## src/rtl/jump_pkg.sv

```systemverilog
// jump_pkg: shared decode constants, jump-select encodings and FSM states for branch_redirect_ctrl
package jump_pkg;
  localparam logic [5:0] OP_SPECIAL = 6'b000000;
  localparam logic [5:0] OP_J       = 6'b000010;
  localparam logic [5:0] OP_JAL     = 6'b000011;
  localparam logic [5:0] FN_JR      = 6'b001000;
  localparam logic [1:0] JSEL_SEQ = 2'd0;
  localparam logic [1:0] JSEL_J   = 2'd1;
  localparam logic [1:0] JSEL_JR  = 2'd2;
  localparam logic [1:0] JSEL_RAS = 2'd3;
  typedef enum logic [1:0] {IDLE, WAIT_RS, FLUSH, VERIFY} state_t;
endpackage

```

## src/rtl/jump_ras.sv

```systemverilog
// jump_ras: circular return-address stack; a push when full overwrites the oldest entry
module jump_ras #(
  parameter int DEPTH = 4,
  parameter int W = 32
) (
  input  logic         clk,
  input  logic         rst_n,
  input  logic         push,
  input  logic         pop,
  input  logic [W-1:0] din,
  output logic [W-1:0] top,
  output logic         empty
);
  localparam int PW = $clog2(DEPTH);
  logic [W-1:0] mem [DEPTH];
  logic [PW-1:0] wp;
  logic [PW:0] cnt;
  assign top = mem[wp - PW'(1)];
  assign empty = cnt == '0;
  // write pointer wraps freely; occupancy saturates at DEPTH so overflow drops the oldest
  always_ff @(posedge clk or negedge rst_n)
    if (!rst_n) begin
      wp <= '0;
      cnt <= '0;
    end else if (push) begin
      wp <= wp + PW'(1);
      cnt <= cnt == (PW+1)'(DEPTH) ? cnt : cnt + (PW+1)'(1);
    end else if (pop && !empty) begin
      wp <= wp - PW'(1);
      cnt <= cnt - (PW+1)'(1);
    end
  // storage needs no reset: entries are only read while occupancy is nonzero
  always_ff @(posedge clk)
    if (push) mem[wp] <= din;
endmodule

```

## src/rtl/branch_redirect_ctrl.sv

```systemverilog
// branch_redirect_ctrl: J/JAL/JR redirect FSM with fetch flush; define BRANCH_RAS_EN to build the return-address stack
module branch_redirect_ctrl
  import jump_pkg::*;
#(
  parameter int ADDR_W = 32,
  parameter int FLUSH_CYCLES = 1,
  parameter int RAS_DEPTH = 4
) (
  input  logic              clk,
  input  logic              rst_n,
  input  logic              id_valid,
  input  logic              stall_in,
  input  logic [5:0]        opcode,
  input  logic [5:0]        func,
  input  logic [4:0]        rs_idx,
  input  logic [25:0]       imm26,
  input  logic [ADDR_W-1:0] pc,
  input  logic [ADDR_W-1:0] rs_data,
  input  logic              rs_ready,
  output logic [1:0]        jsel,
  output logic              redirect_valid,
  output logic [ADDR_W-1:0] redirect_pc,
  output logic              flush_if,
  output logic              stall_id,
  output logic              link_we,
  output logic [ADDR_W-1:0] link_pc
);
  if (ADDR_W < 28 || FLUSH_CYCLES < 1 || FLUSH_CYCLES > 7 || RAS_DEPTH < 2 || RAS_DEPTH > 16 ||
      (RAS_DEPTH & (RAS_DEPTH - 1)) != 0) begin : g_bad_param
    $error("branch_redirect_ctrl: parameter out of range");
  end
  localparam logic [2:0] FL = 3'(FLUSH_CYCLES - 1);
  state_t state, nstate;
  logic [2:0] fcnt;
  logic [1:0] rsel;
  logic [ADDR_W-1:0] pred, rtgt, ras_top, pc4, pc8, jt;
  logic is_j, is_jal, is_jr, predict, go, rd, ras_empty;
  assign pc4 = pc + ADDR_W'(4);
  assign pc8 = pc + ADDR_W'(8);
  assign jt = (pc4 & ~ADDR_W'(28'hFFF_FFFF)) | ADDR_W'({imm26, 2'b00});
  assign is_j = opcode == OP_J;
  assign is_jal = opcode == OP_JAL;
  assign is_jr = opcode == OP_SPECIAL && func == FN_JR;
  assign predict = is_jr && rs_idx == 5'd31 && !ras_empty;
  assign go = state == IDLE && id_valid && !stall_in;
  assign stall_id = rst_n && ((state == IDLE && id_valid && is_jr && !predict && !rs_ready) ||
                              (state == WAIT_RS && !rs_ready));
`ifdef BRANCH_RAS_EN
  jump_ras #(.DEPTH(RAS_DEPTH), .W(ADDR_W)) u_ras (
    .clk(clk),
    .rst_n(rst_n),
    .push(go && is_jal),
    .pop(go && predict),
    .din(pc8),
    .top(ras_top),
    .empty(ras_empty)
  );
`else
  assign ras_top = '0;
  assign ras_empty = 1'b1;
`endif
  // decide whether this edge issues a redirect, where to, and the next state
  always_comb begin
    rd = 1'b0;
    rsel = JSEL_JR;
    rtgt = rs_data;
    nstate = state;
    case (state)
      IDLE:
        if (id_valid) begin
          if (is_j || is_jal) begin
            rd = 1'b1;
            rsel = JSEL_J;
            rtgt = jt;
            nstate = FLUSH;
          end else if (predict) begin
            rd = 1'b1;
            rsel = JSEL_RAS;
            rtgt = ras_top;
            nstate = VERIFY;
          end else if (is_jr) begin
            rd = rs_ready;
            nstate = rs_ready ? FLUSH : WAIT_RS;
          end
        end
      WAIT_RS: begin
        rd = rs_ready;
        nstate = rs_ready ? FLUSH : WAIT_RS;
      end
      FLUSH: nstate = fcnt == 3'd0 ? IDLE : FLUSH;
      VERIFY:
        if (rs_ready) begin
          rd = rs_data != pred;
          nstate = (rd || fcnt != 3'd0) ? FLUSH : IDLE;
        end
      default: nstate = IDLE;
    endcase
  end
  // state, flush counter and registered outputs; pulses never survive a stall
  always_ff @(posedge clk or negedge rst_n)
    if (!rst_n) begin
      state <= IDLE;
      fcnt <= 3'd0;
      pred <= '0;
      jsel <= JSEL_SEQ;
      redirect_valid <= 1'b0;
      redirect_pc <= '0;
      flush_if <= 1'b0;
      link_we <= 1'b0;
      link_pc <= '0;
    end else begin
      redirect_valid <= !stall_in && rd;
      link_we <= go && is_jal;
      if (!stall_in) begin
        state <= nstate;
        jsel <= rd ? rsel : JSEL_SEQ;
        flush_if <= rd || fcnt != 3'd0;
        fcnt <= rd ? FL : (fcnt != 3'd0 ? fcnt - 3'd1 : 3'd0);
        if (rd) redirect_pc <= rtgt;
        if (state == IDLE) pred <= ras_top;
        if (go && is_jal) link_pc <= pc8;
      end
    end
endmodule

```

## config.mk

```make
export PLATFORM = ihp-sg13g2
export DESIGN_NAME = branch_redirect_ctrl
export DESIGN_NICKNAME = d
export VERILOG_FILES = /design/src/rtl/jump_pkg.sv /design/src/rtl/jump_ras.sv /design/src/rtl/branch_redirect_ctrl.sv
export SDC_FILE = /design/constraint.sdc
export NUM_CORES = 1
export LEC_CHECK = 0
export BUFFER_PORTS_ARGS = -buffer_cell sg13g2_buf_4
export CORE_UTILIZATION = 45
export CTS_CLUSTER_SIZE = 8
export DETAILED_ROUTE_END_ITERATION = 8
export PLACE_DENSITY_LB_ADDON = 0.08
export SLEW_MARGIN = 20
export SYNTH_ARGS = -nofsm -noshare
export SYNTH_HDL_FRONTEND = slang
export SYNTH_SLANG_ARGS = --single-unit
```

## constraint.sdc

```tcl
create_clock -name clk -period 2.8 [get_ports clk]
set_input_delay 0.42 -clock clk [delete_from_list [all_inputs] [get_ports clk]]
set_output_delay 0.42 -clock clk [all_outputs]
set_load 0.02 [all_outputs]
```

**Word level (Yosys, flattened, before mapping)**

Index checks and enable logic that the tools add are counted.

- Memories: 0
- Bits of input ports: 112
- Bits in latches: 0
- Flip-flop bits (word level): 74
- Logic and storage cells: 67
- Memory bits (writable): 0
- ROM bits: 0

- Equality and inequality tests: 9
- Multiply operators: 0
- $lt $le $gt $ge: 0
- Shift operators: 0
- Bitwise logic cells: 2
- Reduce and logical (&&, ||, !) cells: 23
- Mux-type cells: 22
- Add/subtract/negate cells: 3
- Div/mod/pow operators: 0

Operator list:

| operator | count |
|---|---|
| $mux 32 | 3 |
| $add 32x3->32 const B | 1 |
| $add 32x4->32 const B | 1 |
| $or 32x28->32 | 1 |
| $reduce_bool 32->1 | 1 |
| $mux 2 | 11 |
| $eq 6x2->1 const B | 2 |
| $logic_and 1x1->1 | 9 |
| $pmux 2 s4 | 1 |
| $eq 6x4->1 const B | 1 |
| $logic_not 6->1 | 1 |
| $mux 3 | 2 |
| $eq 2x2->1 const B | 2 |
| $logic_or 1x1->1 | 4 |
| $mux 1 | 4 |
| $ne 2x2->1 const B | 2 |
| $reduce_and 2->1 | 2 |
| $reduce_and 4->1 | 1 |
| $logic_not 3->1 | 1 |
| $ne 3x2->1 const B | 1 |
| $pmux 1 s3 | 1 |
| $reduce_bool 3->1 | 1 |
| $sub 3x1->3 const B | 1 |
| $eq 2x1->1 const B | 1 |
| other kinds (3) | 4 |

**Depth between registers and ports, before layout**

Gate-level depths: netlist of run 1.

- Depth in word-level cells: 7
- Depth in mapped cells: 11
- Gate-level depth less buffers: 7

**Least setup slack after synthesis of run 1**

OpenSTA, ideal clock, no wires.

- Path kind: input -> register
- Start: in func[4]
- End: reg redirect_pc[21]
- Path slack: 1.179 ns
- Buffers on the path: 3
- Stages: 10
- Arrival: 1.498 ns
- Required time: 2.678 ns
- Cell sequence: nor4_2 > nand4_1 > o21ai_1 > o21ai_1 > buf_4 > and2_2 > inv_4 > buf_16 > buf_16 > mux2_1

- Cells in the longest elaborated chain, start to end: 7

Ends and longest elaborated chain:

| item | RTL line | source |
|---|---|---|
| start, declared | branch_redirect_ctrl.sv:14 | `input logic [5:0] func,` |
| $eq 6x4->1 | branch_redirect_ctrl.sv:43 | `assign is_jr = opcode == OP_SPECIAL && func == FN_JR;` |
| $logic_and 1x1->1 | branch_redirect_ctrl.sv:43 |  |
| $mux 1 | branch_redirect_ctrl.sv:81 | `end else if (is_jr) begin` |
| $mux 1 | branch_redirect_ctrl.sv:71 | `if (is_j \|\| is_jal) begin` |
| $mux 1 | branch_redirect_ctrl.sv:70 | `if (id_valid) begin` |
| $pmux 1 s3 | branch_redirect_ctrl.sv:68 | `case (state)` |
| $reduce_and 2->1 (no source line) | n/a |  |
| end signal, assigned | branch_redirect_ctrl.sv:119 | `if (rd) redirect_pc <= rtgt;` |
| end, declared | branch_redirect_ctrl.sv:22 | `output logic [ADDR_W-1:0] redirect_pc,` |

Every way passes these cells.
A chain may end at the register's enable or synchronous reset.

**Worst setup path after layout of run 1**

- Start: in opcode[4]
- End: reg redirect_pc[23]

- Cells in the longest elaborated chain, start to end: 7

Ends and longest elaborated chain:

| item | RTL line | source |
|---|---|---|
| start, declared | branch_redirect_ctrl.sv:13 | `input logic [5:0] opcode,` |
| $logic_not 6->1 | branch_redirect_ctrl.sv:43 |  |
| $logic_and 1x1->1 | branch_redirect_ctrl.sv:43 |  |
| $mux 1 | branch_redirect_ctrl.sv:81 |  |
| $mux 1 | branch_redirect_ctrl.sv:71 |  |
| $mux 1 | branch_redirect_ctrl.sv:70 |  |
| $pmux 1 s3 | branch_redirect_ctrl.sv:68 |  |
| $reduce_and 2->1 (no source line) | n/a |  |

Several ways; a longest one is shown, not always the timed one.

==> impl_metrics.env, run 1 <==
export IMPL_port_buffers=176
export IMPL_slowest_delay_ns=0.37
export IMPL_drc=0
export IMPL_route_detailed_wl_per_inst_um=27.2
export IMPL_num_antenna_cells=0
export IMPL_grt_first_pass_wirelength_mm=24.7
export IMPL_stdcell_count=589
export IMPL_synth_most_common_cell="dfrbpq_1"
export IMPL_cts_htree_levels=4
export IMPL_drt_first_pass_iters=4
export IMPL_cts_buffers_inserted=17
export IMPL_cts_hold_fix_buffers=0
export IMPL_ys_types=35
export IMPL_power_total_w=0.00360
export IMPL_fp_dieW_um=161
export IMPL_area_delta_synth_final_pct=41.0
export IMPL_critical_path_class="input port to flop"
export IMPL_wirelength_mm=16.0
export IMPL_reg2reg_setup_slack_ns=1.04
export IMPL_p_per_area_mw_per_mm2=355
export IMPL_ys_seq_area_frac=0.504
export IMPL_synth_top_cell_by_area="dfrbpq_1"
export IMPL_ioPinCount=182
export IMPL_failed_checks="max-fanout violations"
export IMPL_cp_start_kind="input port"
export IMPL_drv_fanout=1
export IMPL_cp_common_cell="buf_1"
export IMPL_drive_gt1_frac=0.365
export IMPL_grt_pass1_vias=3640
export IMPL_finalHoldViolCount=0
export IMPL_first_iter_violations=139
export IMPL_clock_fmax_ghz=0.547
export IMPL_endpoint_kind="flop"
export IMPL_status="finished with violations"
export IMPL_grt_max_degree=17
export IMPL_worst_path_buf_inv=4
export IMPL_core_mm2=0.0157
export IMPL_worstPathCellList="buf_4, nor4_2, nand3_1, buf_1, buf_1, buf_1, mux2_1, mux2_1"
export IMPL_yosys_top_cells_area="dfrbpq_1 50%, mux2_1 12%, nand2_1 5.0%"
export IMPL_synth_simple_gate_area_share=0.155
export IMPL_synth_xor_area_share=0.0606
export IMPL_min_path_cells=2
export IMPL_worstHoldEndpoint="link_pc[3]"
export IMPL_worstPathRequired_ns=3.01
export IMPL_synth_ff_type="dfrbpq_1"
export IMPL_die_h_um=161
export IMPL_clockBufferDepth=2
export IMPL_syn_instance_count=379
export IMPL_path_clk_slew_ns=0.03
export IMPL_max_slew_margin=0.863
export IMPL_crit_fanout=8
export IMPL_dieArea_mm2=0.0260
export IMPL_grt_use_total=0.0835
export IMPL_ys_seq_elements=74
export IMPL_clk_latency_ns=0.33
export IMPL_worst_pin_slew_ns=0.344
export IMPL_skew_ns=0.00298
export IMPL_syn_nets=491
export IMPL_initial_core_util=0.458
export IMPL_timing_final_crit_share=0.653
export IMPL_ant_nets=0
export IMPL_fillers=792
export IMPL_rsz0062_at_grt="no"
export IMPL_yosys_top_cells_count="74 x dfrbpq_1, 50 x nand2_1, 49 x mux2_1"
export IMPL_hold_class="input port to flop"
export IMPL_crit_family="buffers and inverters"
export IMPL_synth_comb_area_leader="simple AND/OR/NAND/NOR gates"
export IMPL_cts_setup_buffers=0
export IMPL_vias=3278
export IMPL_synth_top_area_frac=0.504
export IMPL_clock_sinks=74
export IMPL_fin_setup_tns_ns=0
export IMPL_viasPerCell=5.57
export IMPL_avgSynthCellArea_um2=19.0
export IMPL_period_needed_ns=1.83
export IMPL_cellLeakagePower_nw=430
export IMPL_r2r_cells=7
export IMPL_min_from="pc[3]"
export IMPL_syn_area_mm2=0.00719
export IMPL_critPathArrivalTime_ns=2.04
export IMPL_slowest_stage="nand3_1"
export IMPL_synthMuxAreaShare=0.151
export IMPL_setup_viol=0
export IMPL_finalWeightedCongestion=0.551
export IMPL_cts_root_buf="buf_4"
export IMPL_ir_worst_vdd_mv=8.74
export IMPL_drv_cap=0
export IMPL_yosysWarnings=1
export IMPL_num_tap_cells=0
export IMPL_r2r_start="state[1]"
export IMPL_maxSlewViolCount=0
export IMPL_pre_cts_slack_ns=0.631
export IMPL_dp_cells=566
export IMPL_cts_resized=0
export IMPL_hpwl_mm=13.5
export IMPL_finalWorstSetupSlack_ns=0.970
export IMPL_r2r_end="redirect_pc[23]"
export IMPL_cts_tree="done"
export IMPL_final_net_count=697
export IMPL_synth_compound_area_frac=0.0762
export IMPL_antenna_found_initial=0
export IMPL_rows=33
export IMPL_grt_overflow=0
## sequential cells by signal (all words and copies together), names as in the netlist
| register | flops |
|---|---|
| fcnt | 3 |
| redirect_valid | 1 |
| state | 2 |
| redirect_pc | 32 |
| jsel | 2 |
| link_pc | 32 |
| flush_if | 1 |
| link_we | 1 |
## worst register-to-register path, stage by stage, from the launching register on
cell	delay [ns]
dfrbpq_1	0.24
nor2b_1	0.13
nand3_1	0.32
buf_1	0.24
buf_1	0.21
buf_1	0.22
mux2_1	0.17
mux2_1	0.12
## layer usage
layer,wire length (um),global-route usage,vias up
Metal1,-,-,1794
Metal2,9140,0.215,1473
Metal4,30,0,0
Metal3,6830,0.129,11
Metal5,0,0,-
## metrics by stage
step	hold slack (ns)	instance area, um2	utilization
2_1_floorplan	0.274	7190	-
3_3_place_gp	0.275	9710	0.619
3_5_place_dp	0.281	9710	0.619
4_1_cts	0.251	10100	0.646
5_1_grt	0.255	10100	0.646
6_report	0.264	10100	0.646
## cell families after synthesis
group | Yosys count
simple gates | 123
flops | 74
mux | 59
compound gates | 56
buf+inv | 37
xor+xnor | 30
## power breakdown
part,internal (W),switching [W]
logic,0.000530,0.000412
clock network,0.000436,0.000285
registers,0.00182,0.000108
total,0.00279,0.000805
## how the worst max path moves through the flow
| stage | startpoint | to | slack [ns] | depth (start not counted) |
|---|---|---|---|---|
| 3_5_place_dp | opcode[4] | redirect_pc[23] | 0.63 | 8 |
| 4_1_cts | rs_data[29] | redirect_pc[7] | 0.96 | 10 |
| 2_1_floorplan | func[4] | redirect_pc[21] | 1.18 | 10 |
| 5_1_grt | opcode[4] | redirect_pc[23] | 0.84 | 8 |
| 6_report | opcode[4] | redirect_pc[23] | 0.97 | 8 |
| 3_3_place_gp | opcode[4] | redirect_pc[16] | 0.64 | 8 |
## area by class of cell
type | count | area (um2) | area share
inverters | 15 | 87.1 | 0.00859
clock buffers | 17 | 392 | 0.0387
repair buffers | 209 | 2810 | 0.278
flip-flops and latches | 74 | 3630 | 0.358
clock inverters | 6 | 32.7 | 0.00322
multi-input cells | 268 | 3180 | 0.314
## placed cells by master (no fill, tap or decap), types with 3 or more instances in the layout
| cell type | instances |
|---|---|
| mux2_2 | 10 |
| and2_1 | 5 |
| a21oi_1 | 5 |
| a22oi_1 | 3 |
| mux2_1 | 49 |
| inv_1 | 20 |
| nand2_1 | 50 |
| nor2_1 | 13 |
| or2_1 | 3 |
| xnor2_1 | 11 |
| buf_8 | 16 |
| nor4_2 | 3 |
| nand4_1 | 6 |
| a21o_1 | 5 |
| nor4_1 | 9 |
| o21ai_1 | 40 |
| buf_1 | 29 |
| nand3_1 | 14 |
| and4_1 | 4 |
| buf_4 | 179 |
| dfrbpq_1 | 74 |
| nor3_1 | 6 |
| xor2_1 | 19 |
No activity file was read; power rests on OpenSTA's default activity.
==> run 2: changes to the inputs <==
Settings changed: ABC_AREA set to 1.
Clock period 2.8 ns to 1.8 ns, I/O delays scaled along.
==> run 2 against run 1 <==
  * Via count rose by 15%
  * Synthesized cell count rose by 18%
  * Largest power group unchanged
  * Combinational power rose by 56%
  * Critical endpoint is now redirect_pc[31]
  * The flow finishes with violations (max-fanout violations, negative setup slack)
==> impl_metrics.env, run 2 <==
export IMPL_status="finished with violations"
export IMPL_failed_checks="max-fanout violations, negative setup slack"
export IMPL_clock_fmax_ghz=0.531
export IMPL_core_mm2=0.0150
export IMPL_worst_path_buf_inv=3
export IMPL_synth_ff_type="dfrbpq_1"
export IMPL_synthMuxAreaShare=0.00783
export IMPL_pre_cts_slack_ns=-0.388
export IMPL_synth_xor_area_share=0.0334
export IMPL_worstHoldEndpoint="redirect_pc[0]"
export IMPL_grt_overflow=0
export IMPL_grt_max_degree=17
export IMPL_cts_hold_fix_buffers=0
export IMPL_ys_seq_area_frac=0.521
export IMPL_dp_cells=668
export IMPL_slowest_delay_ns=0.18
export IMPL_synth_simple_gate_area_share=0.208
export IMPL_endpoint_kind="flop"
export IMPL_num_tap_cells=0
export IMPL_cp_start_kind="input port"
export IMPL_initial_core_util=0.464
export IMPL_ir_worst_vdd_mv=10.8
export IMPL_critPathArrivalTime_ns=2.09
export IMPL_drv_fanout=1
export IMPL_cts_root_buf="buf_4"
export IMPL_clk_latency_ns=0.33
export IMPL_skew_ns=0.00387
export IMPL_stdcell_count=702
export IMPL_crit_family="simple AND/OR/NAND/NOR gates"
export IMPL_yosys_top_cells_count="74 x dfrbpq_1, 73 x o21ai_1, 56 x nand2_1"
export IMPL_biggestRegsByFlops="link_pc (32), redirect_pc (32), fcnt (3)"
export IMPL_cp_common_cell="nor3_2"
export IMPL_finalWorstSetupSlack_ns=-0.0816
export IMPL_final_cell_mix="180 x buf_4, 74 x dfrbpq_1, 73 x o21ai_1"
export IMPL_finalWeightedCongestion=0.576
export IMPL_synth_top_area_frac=0.521
export IMPL_route_detailed_wl_per_inst_um=24.5
export IMPL_r2r_end="redirect_pc[17]"
export IMPL_cts_buffers_inserted=17
export IMPL_r2r_cells=7
export IMPL_ant_nets=0
export IMPL_cts_htree_levels=4
export IMPL_crit_start="pc[3]"
export IMPL_min_path_cells=3
export IMPL_ys_types=26
export IMPL_cellLeakagePower_nw=374
export IMPL_yosysWarnings=1
export IMPL_viasPerCell=5.38
export IMPL_worst_pin_slew_ns=0.329
export IMPL_vias=3779
export IMPL_num_antenna_cells=0
export IMPL_drv_cap=0
export IMPL_crit_fanout=5
export IMPL_synth_comb_area_leader="simple AND/OR/NAND/NOR gates"
export IMPL_synth_top_cell_by_area="dfrbpq_1"
export IMPL_grt_first_pass_wirelength_mm=26.9
export IMPL_antenna_found_initial=0
export IMPL_setup_viol=8
export IMPL_syn_nets=561
export IMPL_rows=32
export IMPL_reg2reg_setup_slack_ns=0.50
export IMPL_worstPathRequired_ns=2.01
export IMPL_p_per_area_mw_per_mm2=538
export IMPL_r2r_start="state[1]"
export IMPL_hold_class="input port to flop"
export IMPL_avgSynthCellArea_um2=15.5
export IMPL_drc=0
export IMPL_fp_dieW_um=159
export IMPL_synth_most_common_cell="dfrbpq_1"
export IMPL_dieArea_mm2=0.0254
export IMPL_critical_path_class="input port to flop"
export IMPL_syn_instance_count=449
export IMPL_cts_tree="done"
export IMPL_maxSlewViolCount=0
export IMPL_clockBufferDepth=2
export IMPL_first_iter_violations=139
export IMPL_slowest_stage="nor3_2"
export IMPL_period_needed_ns=1.88
export IMPL_worstPathCellList="buf_16, nand2_2, nor3_2, nand4_1, buf_4, nor3_2, nand4_1, nor3_2, nand4_1, nor3_2, nand4_1, nor3_2, buf_1, nand3_1, nand2_2, nand3_1, nand2_2, a21oi_2"
export IMPL_finalHoldViolCount=0
export IMPL_port_buffers=176
export IMPL_path_clk_slew_ns=0.03
export IMPL_grt_pass1_vias=4005
export IMPL_grt_use_total=0.0921
export IMPL_clock_sinks=74
export IMPL_hpwl_mm=14.4
export IMPL_drt_first_pass_iters=4
export IMPL_ys_seq_elements=74
export IMPL_area_delta_synth_final_pct=50.4
export IMPL_max_slew_margin=0.869
export IMPL_timing_final_crit_share=1.05
export IMPL_yosys_top_cells_area="dfrbpq_1 52%, o21ai_1 9.5%, nand2_1 5.8%"
export IMPL_min_from="rs_data[0]"
export IMPL_drive_gt1_frac=0.326
export IMPL_final_net_count=810
export IMPL_wirelength_mm=17.2
export IMPL_rsz0062_at_grt="yes"
export IMPL_die_h_um=159
export IMPL_ioPinCount=182
export IMPL_layout_commonest_cell="buf_4"
export IMPL_synth_compound_area_frac=0.156
export IMPL_syn_area_mm2=0.00695
[run 2: layer usage]
metal   global-route usage  routed length, um  up-vias
Metal1                   -                  -     2063
Metal2               0.235               9500     1667
Metal5                   0                  0        -
Metal3               0.144               7480       49
Metal4                   0                211        0
[run 2: timing repair]
item | in CTS | in global routing
endpoints found under the hold margin | 0 | 0
setup buffers | 10 | 10
endpoints found under the setup margin | 4 | 16
pin swaps | 5 | 11
cloned | 0 | 0
gates resized for setup | 6 | 6
[run 2: how the worst max path moves through the flow]
stage	to	slack (ns)	depth (start not counted)
floorplan	redirect_pc[28]	-0.41	15
global placement	redirect_pc[30]	-0.30	17
detailed placement	redirect_pc[30]	-0.39	17
CTS	redirect_pc[30]	-0.02	17
global route	redirect_pc[30]	-0.28	17
finish	redirect_pc[31]	-0.08	18
[run 2: kinds of logic (layout without fill, tap and decap cells)]
family	after synthesis	count (layout)
buffers and inverters	71	324
muxes	3	3
DFF	74	74
and+or+nand+nor	168	168
xor gates and xnor gates	16	16
AOI/OAI and AO/OA	117	117
[run 2: area by class of cell]
| type | instances | area (um2) |
|---|---|---|
| clock buffer | 17 | 392 |
| fill | 724 | 4520 |
| inverter | 50 | 279 |
| sequential | 74 | 3630 |
| timing repair buffer | 251 | 3290 |
| clock inverter | 6 | 32.7 |
| multi-input combinational | 304 | 2840 |
[run 2: report_power, final]
group | switching (W) | total (W) | internal [W]
registers | 0.000173 | 0.00304 | 0.00286
clock network | 0.000443 | 0.00112 | 0.000679
logic | 0.000725 | 0.00147 | 0.000744
total | 0.00134 | 0.00563 | 0.00429
[run 2: stage by stage]
| step | instance area (um2) | total power [W] | hold WS (ns) | utilization | TNS (ns) |
|---|---|---|---|---|---|
| 2_1_floorplan | 6960 | 0.00366 | 0.292 | - | -3.89 |
| 3_5_place_dp | 9870 | 0.00454 | 0.284 | 0.659 | -3.69 |
| 6_report | 10500 | 0.00563 | 0.122 | 0.698 | -0.257 |
| 5_1_grt | 10500 | 0.00588 | 0.100 | 0.698 | -2.21 |
| 3_3_place_gp | 9870 | 0.00450 | 0.279 | 0.659 | -2.72 |
| 4_1_cts | 10400 | 0.00567 | 0.110 | 0.695 | -0.0326 |
[run 2: worst reg2reg max path: cells and delay by family, from the launching register on]
family | cells | stage delay [ns]
buffers and inverters | 3 | 0.34
AO/OA/AOI/OAI | 1 | 0.10
flip-flops | 1 | 0.20
AND/OR/NAND/NOR | 3 | 0.53
